**config.mk**
```make
export PLATFORM = ihp-sg13g2
export DESIGN_NAME = gpio_seq_ctrl
export DESIGN_NICKNAME = d
export VERILOG_FILES = /design/src/rtl/gpio_seq_ctrl.sv
export SDC_FILE = /design/constraint.sdc
export NUM_CORES = 1
export LEC_CHECK = 0
export BUFFER_PORTS_ARGS = -buffer_cell sg13g2_buf_2
export CELL_PAD_IN_SITES_DETAIL_PLACEMENT = 1
export CELL_PAD_IN_SITES_GLOBAL_PLACEMENT = 1
export CORE_MARGIN = 20
export CORE_UTILIZATION = 50
export CTS_CLUSTER_DIAMETER = 150
export CTS_CLUSTER_SIZE = 5
export DETAILED_ROUTE_END_ITERATION = 10
export PLACE_DENSITY_LB_ADDON = 0.1
export SLEW_MARGIN = 20
export SYNTH_ARGS = -nofsm -noshare
export SYNTH_HDL_FRONTEND = slang
export SYNTH_SLANG_ARGS = --single-unit
```
**constraint.sdc**
```tcl
create_clock -name clk -period 7.5 [get_ports clk]
set_input_delay 1.5 -clock clk [delete_from_list [all_inputs] [get_ports clk]]
set_output_delay 1.5 -clock clk [all_outputs]
set_load 0.02 [all_outputs]
```
**src/rtl/gpio_seq_ctrl.sv**
```systemverilog
// Sequence controller for the GPIO bank: walks a one-hot active pin across a
// shadowed pin window (wrap or ping-pong), holding each pin a prescaled number of ms.
module gpio_seq_ctrl #(
  parameter int unsigned NUM_PINS    = 34,
  parameter int unsigned CLKS_PER_MS = 10000
) (
  input  logic                clk,
  input  logic                nrst,
  input  logic                en,
  input  logic                start,
  input  logic                stop,
  input  logic [13:0]         prescaler,
  input  logic [5:0]          first_pin,
  input  logic [5:0]          last_pin,
  input  logic [7:0]          repeat_cnt,
  input  logic                pingpong,
  output logic [NUM_PINS-1:0] gpio_out,
  output logic [NUM_PINS-1:0] gpio_oeb,
  output logic                busy,
  output logic                done,
  output logic                cfg_err,
  output logic [5:0]          cur_pin,
  output logic [7:0]          loop_count
);

  localparam int unsigned PIN_W = 6;
  localparam int unsigned PRE_W = 14;
  localparam int unsigned RPT_W = 8;
  localparam int unsigned DIV_W = 28;
  localparam logic [PIN_W:0] PIN_LIM = (PIN_W+1)'(NUM_PINS);

  typedef enum logic [1:0] {ST_IDLE, ST_RUN, ST_DONE} state_t;

  state_t             r_state, w_nxt_state;
  logic [PIN_W-1:0]   r_cur, w_nxt_cur;
  logic               r_dir_dn, w_nxt_dir_dn;
  logic [RPT_W-1:0]   r_loop, w_nxt_loop;
  logic [DIV_W-1:0]   r_div, w_nxt_div;
  logic               r_cfg_err, w_nxt_cfg_err;
  logic [PRE_W-1:0]   r_pre, w_nxt_pre;
  logic [PIN_W-1:0]   r_first, w_nxt_first;
  logic [PIN_W-1:0]   r_last, w_nxt_last;
  logic [RPT_W-1:0]   r_rpt, w_nxt_rpt;
  logic               r_pp, w_nxt_pp;

  logic               w_abort;
  logic               w_cfg_ok;
  logic [DIV_W-1:0]   w_step_len;
  logic               w_step_end;
  logic               w_loop_end;
  logic [RPT_W-1:0]   w_loop_inc;
  logic               w_run_done;
  logic [NUM_PINS-1:0] w_onehot;

  assign w_abort    = stop | ~en;
  assign w_cfg_ok   = (prescaler != '0) && (first_pin <= last_pin) &&
                      ({1'b0, last_pin} < PIN_LIM);
  assign w_step_len = DIV_W'(r_pre) * DIV_W'(CLKS_PER_MS);
  assign w_step_end = (r_div == (w_step_len - DIV_W'(1)));
  assign w_loop_inc = (r_loop == '1) ? r_loop : r_loop + RPT_W'(1);
  assign w_run_done = (r_rpt != '0) &&
                      (({1'b0, r_loop} + (RPT_W+1)'(1)) == {1'b0, r_rpt});

  // Loop ends at the window's final position for the current mode and direction.
  always_comb begin
    w_loop_end = 1'b0;
    if (!r_pp) begin
      w_loop_end = (r_cur == r_last);
    end else if (!r_dir_dn) begin
      w_loop_end = (r_cur == r_last) && (r_first == r_last);
    end else begin
      w_loop_end = (r_cur == r_first);
    end
  end

  always_comb begin
    w_nxt_state   = r_state;
    w_nxt_cur     = r_cur;
    w_nxt_dir_dn  = r_dir_dn;
    w_nxt_loop    = r_loop;
    w_nxt_div     = r_div;
    w_nxt_cfg_err = 1'b0;
    w_nxt_pre     = r_pre;
    w_nxt_first   = r_first;
    w_nxt_last    = r_last;
    w_nxt_rpt     = r_rpt;
    w_nxt_pp      = r_pp;
    if (w_abort) begin
      w_nxt_state = ST_IDLE;
      w_nxt_cur   = '0;
      w_nxt_div   = '0;
    end else begin
      case (r_state)
        ST_IDLE: begin
          w_nxt_cur = '0;
          if (start) begin
            if (w_cfg_ok) begin
              w_nxt_pre    = prescaler;
              w_nxt_first  = first_pin;
              w_nxt_last   = last_pin;
              w_nxt_rpt    = repeat_cnt;
              w_nxt_pp     = pingpong;
              w_nxt_cur    = first_pin;
              w_nxt_dir_dn = 1'b0;
              w_nxt_loop   = '0;
              w_nxt_div    = '0;
              w_nxt_state  = ST_RUN;
            end else begin
              w_nxt_cfg_err = 1'b1;
            end
          end
        end
        ST_RUN: begin
          if (!w_step_end) begin
            w_nxt_div = r_div + DIV_W'(1);
          end else begin
            w_nxt_div = '0;
            if (w_loop_end) begin
              w_nxt_loop = w_loop_inc;
              if (w_run_done) begin
                w_nxt_state = ST_DONE;
                w_nxt_cur   = '0;
              end else begin
                w_nxt_cur    = r_first;
                w_nxt_dir_dn = 1'b0;
              end
            end else if (r_pp && !r_dir_dn && (r_cur == r_last)) begin
              w_nxt_dir_dn = 1'b1;
              w_nxt_cur    = r_cur - PIN_W'(1);
            end else if (r_dir_dn) begin
              w_nxt_cur = r_cur - PIN_W'(1);
            end else begin
              w_nxt_cur = r_cur + PIN_W'(1);
            end
          end
        end
        ST_DONE: begin
          w_nxt_state = ST_IDLE;
        end
        default: begin
          w_nxt_state = ST_IDLE;
          w_nxt_cur   = '0;
        end
      endcase
    end
  end

  always_ff @(posedge clk or negedge nrst) begin
    if (!nrst) begin
      r_state   <= ST_IDLE;
      r_cur     <= '0;
      r_dir_dn  <= 1'b0;
      r_loop    <= '0;
      r_div     <= '0;
      r_cfg_err <= 1'b0;
      r_pre     <= '0;
      r_first   <= '0;
      r_last    <= '0;
      r_rpt     <= '0;
      r_pp      <= 1'b0;
    end else begin
      r_state   <= w_nxt_state;
      r_cur     <= w_nxt_cur;
      r_dir_dn  <= w_nxt_dir_dn;
      r_loop    <= w_nxt_loop;
      r_div     <= w_nxt_div;
      r_cfg_err <= w_nxt_cfg_err;
      r_pre     <= w_nxt_pre;
      r_first   <= w_nxt_first;
      r_last    <= w_nxt_last;
      r_rpt     <= w_nxt_rpt;
      r_pp      <= w_nxt_pp;
    end
  end

  // Pin decode; the enable gates the bank immediately, ahead of the abort edge.
  always_comb begin
    w_onehot = '0;
    for (int unsigned i = 0; i < NUM_PINS; i++) begin
      w_onehot[i] = (r_cur == PIN_W'(i));
    end
  end

  assign gpio_out   = (en && (r_state == ST_RUN)) ? w_onehot : '0;
  assign gpio_oeb   = en ? '0 : '1;
  assign busy       = (r_state != ST_IDLE);
  assign done       = (r_state == ST_DONE);
  assign cfg_err    = r_cfg_err;
  assign cur_pin    = r_cur;
  assign loop_count = r_loop;

endmodule

```
==> results of run 1 <==
through the flow:
| step | power, W | cell area, µm² |
|---|---|---|
| 6_report | 0.004017 | 18140 |
| 3_5_place_dp | 0.003473 | 17310 |
| 5_1_grt | 0.004349 | 18140 |
| 4_1_cts | 0.003992 | 18140 |
| 3_3_place_gp | 0.003423 | 17310 |
| 2_1_floorplan | 0.002974 | 17030 |
cells by family (layout without fill, tap and decap cells):
| family | Yosys count | count (layout) | synth area share, % |
|---|---|---|---|
| buffers and inverters | 192 | 294 | 10.39 |
| muxes | 39 | 39 | 4.176 |
| and+or+nand+nor | 619 | 619 | 32.97 |
| xor gates and xnor gates | 131 | 131 | 11.17 |
| AOI/OAI and AO/OA | 297 | 297 | 18.00 |
| DFF | 81 | 81 | 23.30 |
registers in the layout (all words and copies together) (netlist names):
signal and cells:
r_pp 1, r_div 28, r_first 6, r_pre 14, loop_count 8, r_dir_dn 1, r_rpt 8, r_last 6
r_state 2, cfg_err 1, cur_pin 6
layer usage:
metal	global-route usage, %	vias to the layer above	share of wire (%)
Metal4	0.2595	0	3.7
Metal3	15.33	244	40
Metal1	-	4946	-
Metal2	30.31	4620	56
Metal5	0	-	0
worst max path at each step:
stage               startpoint      endpoint  slack [ns]  cells past startpoint
floorplan                   en  gpio_out[19]        3.54                      6
global placement      r_pre[9]     r_div[26]        3.16                     22
detailed placement    r_pre[9]     r_div[24]        3.09                     22
CTS                   r_pre[9]     r_div[24]        3.05                     22
global route          r_pre[9]     r_div[24]        2.66                     22
finish                r_pre[9]     r_div[24]        3.07                     22
critical path, delay by kind of cell (launching register included):
kind	cells	cell delay (ns)
AO/OA/AOI/OAI	7	1.48
buffers and inverters	6	1.04
AND/OR/NAND/NOR	6	0.83
multiplexers	2	0.38
XOR/XNOR	1	0.34
flip-flops	1	0.26
cell type report:
cell class              instances  area (µm²)
flip-flops and latches         81        3968
multi-input cells            1086       11290
clock inverters                15       81.65
repair buffers                216        1793
inverters                      46       254.0
clock buffers                  17       749.3
fillers                      2483       15300
layout by cell type, fill, tap and decap left out, types with 14 or more instances in the layout:
cell and count:
a21o_1 28, a21oi_1 80, a221oi_1 35, a22oi_1 32, and2_1 44, and3_1 18
and4_1 14, buf_1 92, buf_16 16, buf_2 124, dfrbpq_1 81, inv_1 59
mux2_1 37, nand2_1 98, nand2b_1 39, nand3_1 68, nand4_1 34, nor2_1 134
nor2b_1 37, nor3_1 46, nor4_1 20, o21ai_1 118, or2_1 26, or3_1 15
xnor2_1 87, xor2_1 44
power breakdown:
| part | total (W) | internal (W) | switching (W) |
|---|---|---|---|
| combinational | 0.00280 | 0.00108 | 0.00171 |
| clock | 0.000483 | 0.000325 | 0.000157 |
| sequential | 0.000738 | 0.000674 | 0.0000639 |
| total | 0.00402 | 0.00208 | 0.00193 |
==> results by group, run 1 <==
Route
  – Vias per Instance: 6.715
  – Initial DRT Pass Iterations: 4
  – Drt drc: 0
  – Metal3 WL post-DR: 16,820 µm
  – Routed length on Metal2: 23,890 µm
  – 1st-iter DRT viols: 523
  – Wire length on Metal4: 1578 µm
  – DRT antenna net count: 0
  – Routed wire length per instance: 28.94 µm
  – Final WL: 42,290 µm
  – Vias: 9,810

Setup path
  – CP most frequent cell: buf_1
  – Worst path arrival time: 4.62 ns
  – CP Max Fanout: 8
  – CP Class: reg2reg
  – Critical Path RT: 7.69 ns
  – CP max stage cell: xor2_1
  – Flop2flop setup slack: 3.07 ns
  – Reg-to-reg endpoint: r_div[24]
  – Worst-path cell chain: buf_1 -> buf_1 -> buf_1 -> nand2_1 -> mux2_1 -> a21oi_1 -> o21ai_1 -> o21ai_1 -> xor2_1 -> nor3_1 -> a21o_1 -> a221oi_1 -> mux2_1 -> nor4_1 -> nand4_1 -> a221oi_1 -> nand3_1 -> a21oi_2 -> buf_1 -> buf_1 -> buf_1 -> nor2_1
  – CP Capture Type: flop
  – Reg2Reg Depth: 22
  – Crit start category: flop
  – CP peak stage delay: 0.34 ns
  – Crit Reg-Reg Startpoint: r_pre[9]

Yosys
  – Syn. warnings: 1
  – Mapped Area: 17,030 µm²
  – Area contributors post-synth: dfrbpq_1 23%, xnor2_1 7.4%, o21ai_1 6.3%
  – Post-synthesis average cell area: 12.53 µm²
  – Distinct cells, synth: 39
  – Post-synth top cells: 134 x nor2_1, 118 x o21ai_1, 99 x buf_1
  – Most used DFF post-synth: dfrbpq_1
  – Seq/Total Area, Yosys: 23.30%
  – Net Count, Synth: 1,399
  – Area leader, netlist: dfrbpq_1
  – Synthesized netlist cell count: 1,359
  – Most frequent cell after synthesis: nor2_1
  – Synth top area share: 23.30%
  – Synthesized flop and latch total: 81

Floorplanning
  – Core box area: 33,440 µm²
  – Initial core utilization: 50.93%
  – I/O pins: 125
  – Die height: 224.6 µm
  – # Taps: 0
  – Die Wd: 224.6 µm
  – Core Rows: 48
  – Die Area: 50,430 µm²

STA
  – Setup WS post-layout: 3.071 ns
  – Clock skew: 0.01489 ns
  – Final setup TNS: 0 ns
  – Slew HR: 83.42%
  – Final Hold Fails: 0
  – Tmin final: 4.429 ns
  – # setup viols final: 0
  – RSZ-0062 raised after global routing: false
  – Pins over their fanout limit: 1
  – Worst-Margin Slew: 0.4158 ns
  – Max-slew violations: 0
  – Crit share post-route: 59.05%
  – Max Fclk: 225.8 MHz
  – Hold Slack: 0.3222 ns

Clock network
  – Setup bufs post-CTS: 0
  – Worst-path clk slew: 0.03 ns
  – CTS tree: done
  – Root Buffer: buf_8
  – Num CTS Buffers: 17
  – CTS hold repair buffers: 0
  – Worst-Skew Late Latency: 0.31 ns
  – Max clock buf depth: 2
  – PostCTS Resize Cnt: 0
  – CTS sink count: 81
  – Htree depth: 4

Global route
  – First-pass GRT wire length: 66,430 µm
  – All-Layer GR Usage: 11.04%
  – Initial antenna violation count: 0
  – Pin count of the biggest net entering global routing: 17
  – Number of global-route vias before repair: 9,824
  – GRT overflow: 0

Layout
  – Cell Count, Final, Fillers Out: 1,461
  – Final net count: 1,488
  – P&R area growth vs syn: 6.509%
  – Share of cells above drive strength 1: 10.88%
  – Diode count: 0
  – Final core occ: 54.24%

Status
  – Failing checks: fanout limit
  – Status: finished, violations left

Run
  – Max_cap viols: 0

Power
  – PD cells: 221.4 nW/µm²
  – Worst vdd ir: 8.806 mV
  – Leakage: 887.3 nW

Min path
  – Hold Path Stages: 1
  – Worst min-delay path category: reg2reg
  – Hold_sp: r_div[2]
  – Hold EP: r_div[2]

Placed design
  – Pre-CTS setup slack: 3.095 ns
  – RePlAce Congestion: 0.5779
  – Hpwl dp: 34,430 µm
  – Placed cell count: 1,429
  – I/O Buffers: 124
(Power assumes the default switching activity.)
==> inputs of run 2 (changes only) <==
CORE_UTILIZATION = 42   (was 50)
clock period = 3.9 ns   (was 7.5 ns; I/O delays follow)
==> run 2 against run 1 <==
The run still ends with fanout limit unresolved. Non-clock buffer count up 45. Flip-flop and latch count unchanged. Utilization fell by 7.4 points. Die area is 16% higher. Critical path type unchanged. Critical endpoint is now loop_count[0]. Highest routed layer unchanged.
==> results by group, run 2 (synthesis results as in run 1) <==
Status
  – Status: finished, violations left (unchanged)
  – Failing checks: fanout limit (unchanged)

Layout
  – Commonest non-fill, non-tap cell in the layout: nor2_1 (unchanged)
  – Share of cells above drive strength 1: 11.35% (was 10.88%)
  – P&R area growth vs syn: 8.736% (was 6.509%)
  – Multi-input logic area: 11,310 µm² (was 11,290 µm²)
  – Largest register by flop count: r_div (unchanged)
  – Most frequent cells in the layout: 134 x nor2_1, 131 x buf_2, 126 x buf_1, 118 x o21ai_1, 98 x nand2_1 (was 134 x nor2_1, 124 x buf_2, 118 x o21ai_1, 98 x nand2_1, 92 x buf_1)
  – Final net count: 1,533 (was 1,488)
  – Reg area: 3968 µm² (unchanged)
  – Top Registers: r_div (28), r_pre (14) (unchanged)
  – Filler Cell Count: 2,959 (was 2,483)
  – Diode count: 0 (unchanged)
  – Final core occ: 46.85% (was 54.24%)
  – Largest register FFs: 28 (unchanged)
  – Final instance area: 18,520 µm² (was 18,140 µm²)

Route
  – Wire length on Metal4: 1511 µm (was 1578 µm)
  – DRT antenna net count: 0 (unchanged)
  – Metal3 WL post-DR: 18,060 µm (was 16,820 µm)
  – Routed length on Metal2: 24,380 µm (was 23,890 µm)
  – 1st-iter DRT viols: 450 (was 523)
  – Drt drc: 0 (unchanged)
  – Routed wire length per instance: 29.19 µm (was 28.94 µm)
  – Initial DRT Pass Iterations: 4 (unchanged)
  – Vias per Instance: 6.554 (was 6.715)
  – Final WL: 43,950 µm (was 42,290 µm)
  – Vias: 9,870 (was 9,810)

STA
  – Setup WS post-layout: 0.2586 ns (was 3.071 ns)
  – Clock skew: 0.006400 ns (was 0.01489 ns)
  – Worst-Margin Slew: 0.3846 ns (was 0.4158 ns)
  – Crit share post-route: 93.37% (was 59.05%)
  – # setup viols final: 0 (unchanged)
  – Slew HR: 84.66% (was 83.42%)
  – Tmin final: 3.641 ns (was 4.429 ns)
  – Max Fclk: 274.6 MHz (was 225.8 MHz)
  – Final Hold Fails: 0 (unchanged)
  – Max-slew violations: 0 (unchanged)
  – Pins over their fanout limit: 1 (unchanged)

Global route
  – Initial antenna violation count: 0 (unchanged)
  – Number of global-route vias before repair: 10.18k (was 9,824)
  – All-Layer GR Usage: 9.973% (was 11.04%)
  – GRT overflow: 0 (unchanged)
  – Pin count of the biggest net entering global routing: 17 (unchanged)
  – First-pass GRT wire length: 68,780 µm (was 66,430 µm)

Min path
  – Hold EP: r_rpt[0] (was r_div[2])
  – Hold_sp: r_rpt[0] (was r_div[2])
  – Worst min-delay path category: reg2reg (unchanged)
  – Hold Path Stages: 1 (unchanged)

Run
  – Max_cap viols: 0 (unchanged)

Floorplanning
  – I/O pins: 125 (unchanged)
  – Core box area: 39,530 µm² (was 33,440 µm²)
  – # Taps: 0 (unchanged)
  – Die Wd: 241.4 µm (was 224.6 µm)
  – Die height: 241.4 µm (was 224.6 µm)
  – Initial core utilization: 43.08% (was 50.93%)
  – Core Rows: 52 (was 48)
  – Die Area: 58,260 µm² (was 50,430 µm²)

Setup path
  – Crit start category: flop (unchanged)
  – CP Max Fanout: 8 (unchanged)
  – Crit Reg-Reg Startpoint: r_pre[6] (was r_pre[9])
  – CP Class: reg2reg (unchanged)
  – CP peak stage delay: 0.30 ns (was 0.34 ns)
  – Flop2flop setup slack: 0.26 ns (was 3.07 ns)
  – Critical path buffers and inverters: 6 (unchanged)
  – Worst path arrival time: 3.82 ns (was 4.62 ns)
  – Worst-path cell chain: buf_1 -> buf_1 -> nand2b_1 -> a22oi_1 -> nand3_1 -> a21o_1 -> nand2_1 -> xnor2_1 -> xor2_1 -> buf_1 -> nand3_1 -> and4_1 -> nand3_1 -> buf_4 -> buf_1 -> and3_1 -> a221oi_1 -> nand2b_1 -> nor4_2 -> buf_2 -> nand4_1 -> mux2_1 (was buf_1 -> buf_1 -> buf_1 -> nand2_1 -> mux2_1 -> a21oi_1 -> o21ai_1 -> o21ai_1 -> xor2_1 -> nor3_1 -> a21o_1 -> a221oi_1 -> mux2_1 -> nor4_1 -> nand4_1 -> a221oi_1 -> nand3_1 -> a21oi_2 -> buf_1 -> buf_1 -> buf_1 -> nor2_1)
  – CP most frequent cell: buf_1 (unchanged)
  – Reg-to-reg endpoint: loop_count[0] (was r_div[24])
  – CP startpoint: r_pre[6] (was r_pre[9])
  – Reg2Reg Depth: 22 (unchanged)
  – CP top delay family: simple AND/OR/NAND/NOR gates (was compound AO/OA/AOI/OAI gates)
  – CP Capture Type: flop (unchanged)
  – Critical Path RT: 4.08 ns (was 7.69 ns)
  – CP max stage cell: dfrbpq_1 (was xor2_1)

Clock network
  – Worst-path clk slew: 0.03 ns (about the same)
  – Htree depth: 4 (unchanged)
  – CTS sink count: 81 (unchanged)
  – Root Buffer: buf_8 (unchanged)
  – Num CTS Buffers: 17 (unchanged)
  – Worst-Skew Late Latency: 0.30 ns (was 0.31 ns)
  – Max clock buf depth: 2 (unchanged)
  – CTS tree: done (unchanged)

Placed design
  – Pre-CTS setup slack: 0.06841 ns (was 3.095 ns)
  – RePlAce Congestion: 0.5638 (was 0.5779)
  – DP Area: 17,480 µm² (was 17,310 µm²)
  – Hpwl dp: 35,930 µm (was 34,430 µm)
  – I/O Buffers: 124 (unchanged)
-- run 2: cell count changes in the layout (fill, tap and decap cells not counted), sizes merged --
cell | previous run | this run
buf | 233 | 278
-- run 2: worst max path at each step --
stage | depth (start not counted) | endpoint
2_1_floorplan | 22 | loop_count[0]
3_3_place_gp | 20 | loop_count[0]
3_5_place_dp | 20 | loop_count[0]
4_1_cts | 19 | loop_count[0]
5_1_grt | 23 | r_div[8]
6_report | 22 | loop_count[0]
-- run 2: stage by stage --
stage / setup TNS [ns] / instances / hold WS, ns
floorplan: 0 / 1359 / 0.2855
global placement: 0 / 1451 / 0.3086
detailed placement: 0 / 1451 / 0.3172
CTS: 0 / 1483 / 0.3341
global route: -0.4634 / 1506 / 0.3514
finish: 0 / 1506 / 0.3367
-- run 2: what timing repair did --
item / in CTS / in global routing
setup buffers: 0 / 23
hold buffers: 0 / 0
endpoints found under the setup margin: 0 / 39
resized for setup: 0 / 2
-- run 2: area by class of cell --
| cell class | instances | share of cell area, % |
|---|---|---|
| repair buffers | 261 | 11.67 |
| multi-input cells | 1086 | 61.05 |
| clock inverters | 15 | 0.4409 |
| flip-flops and latches | 81 | 21.43 |
| inverters | 46 | 1.372 |
| clock buffers | 17 | 4.046 |
-- run 2: layer usage --
layer	share of wire [%]	global-route usage, %	up-vias
Metal1	-	-	5035
Metal4	3.4	0.3001	0
Metal3	41	14.54	204
Metal2	55	26.41	4631
Metal5	0	0	-
Power of run 2 is not shown: default switching activity piles up to over one toggle a cycle in this logic, so the estimate is an artifact.
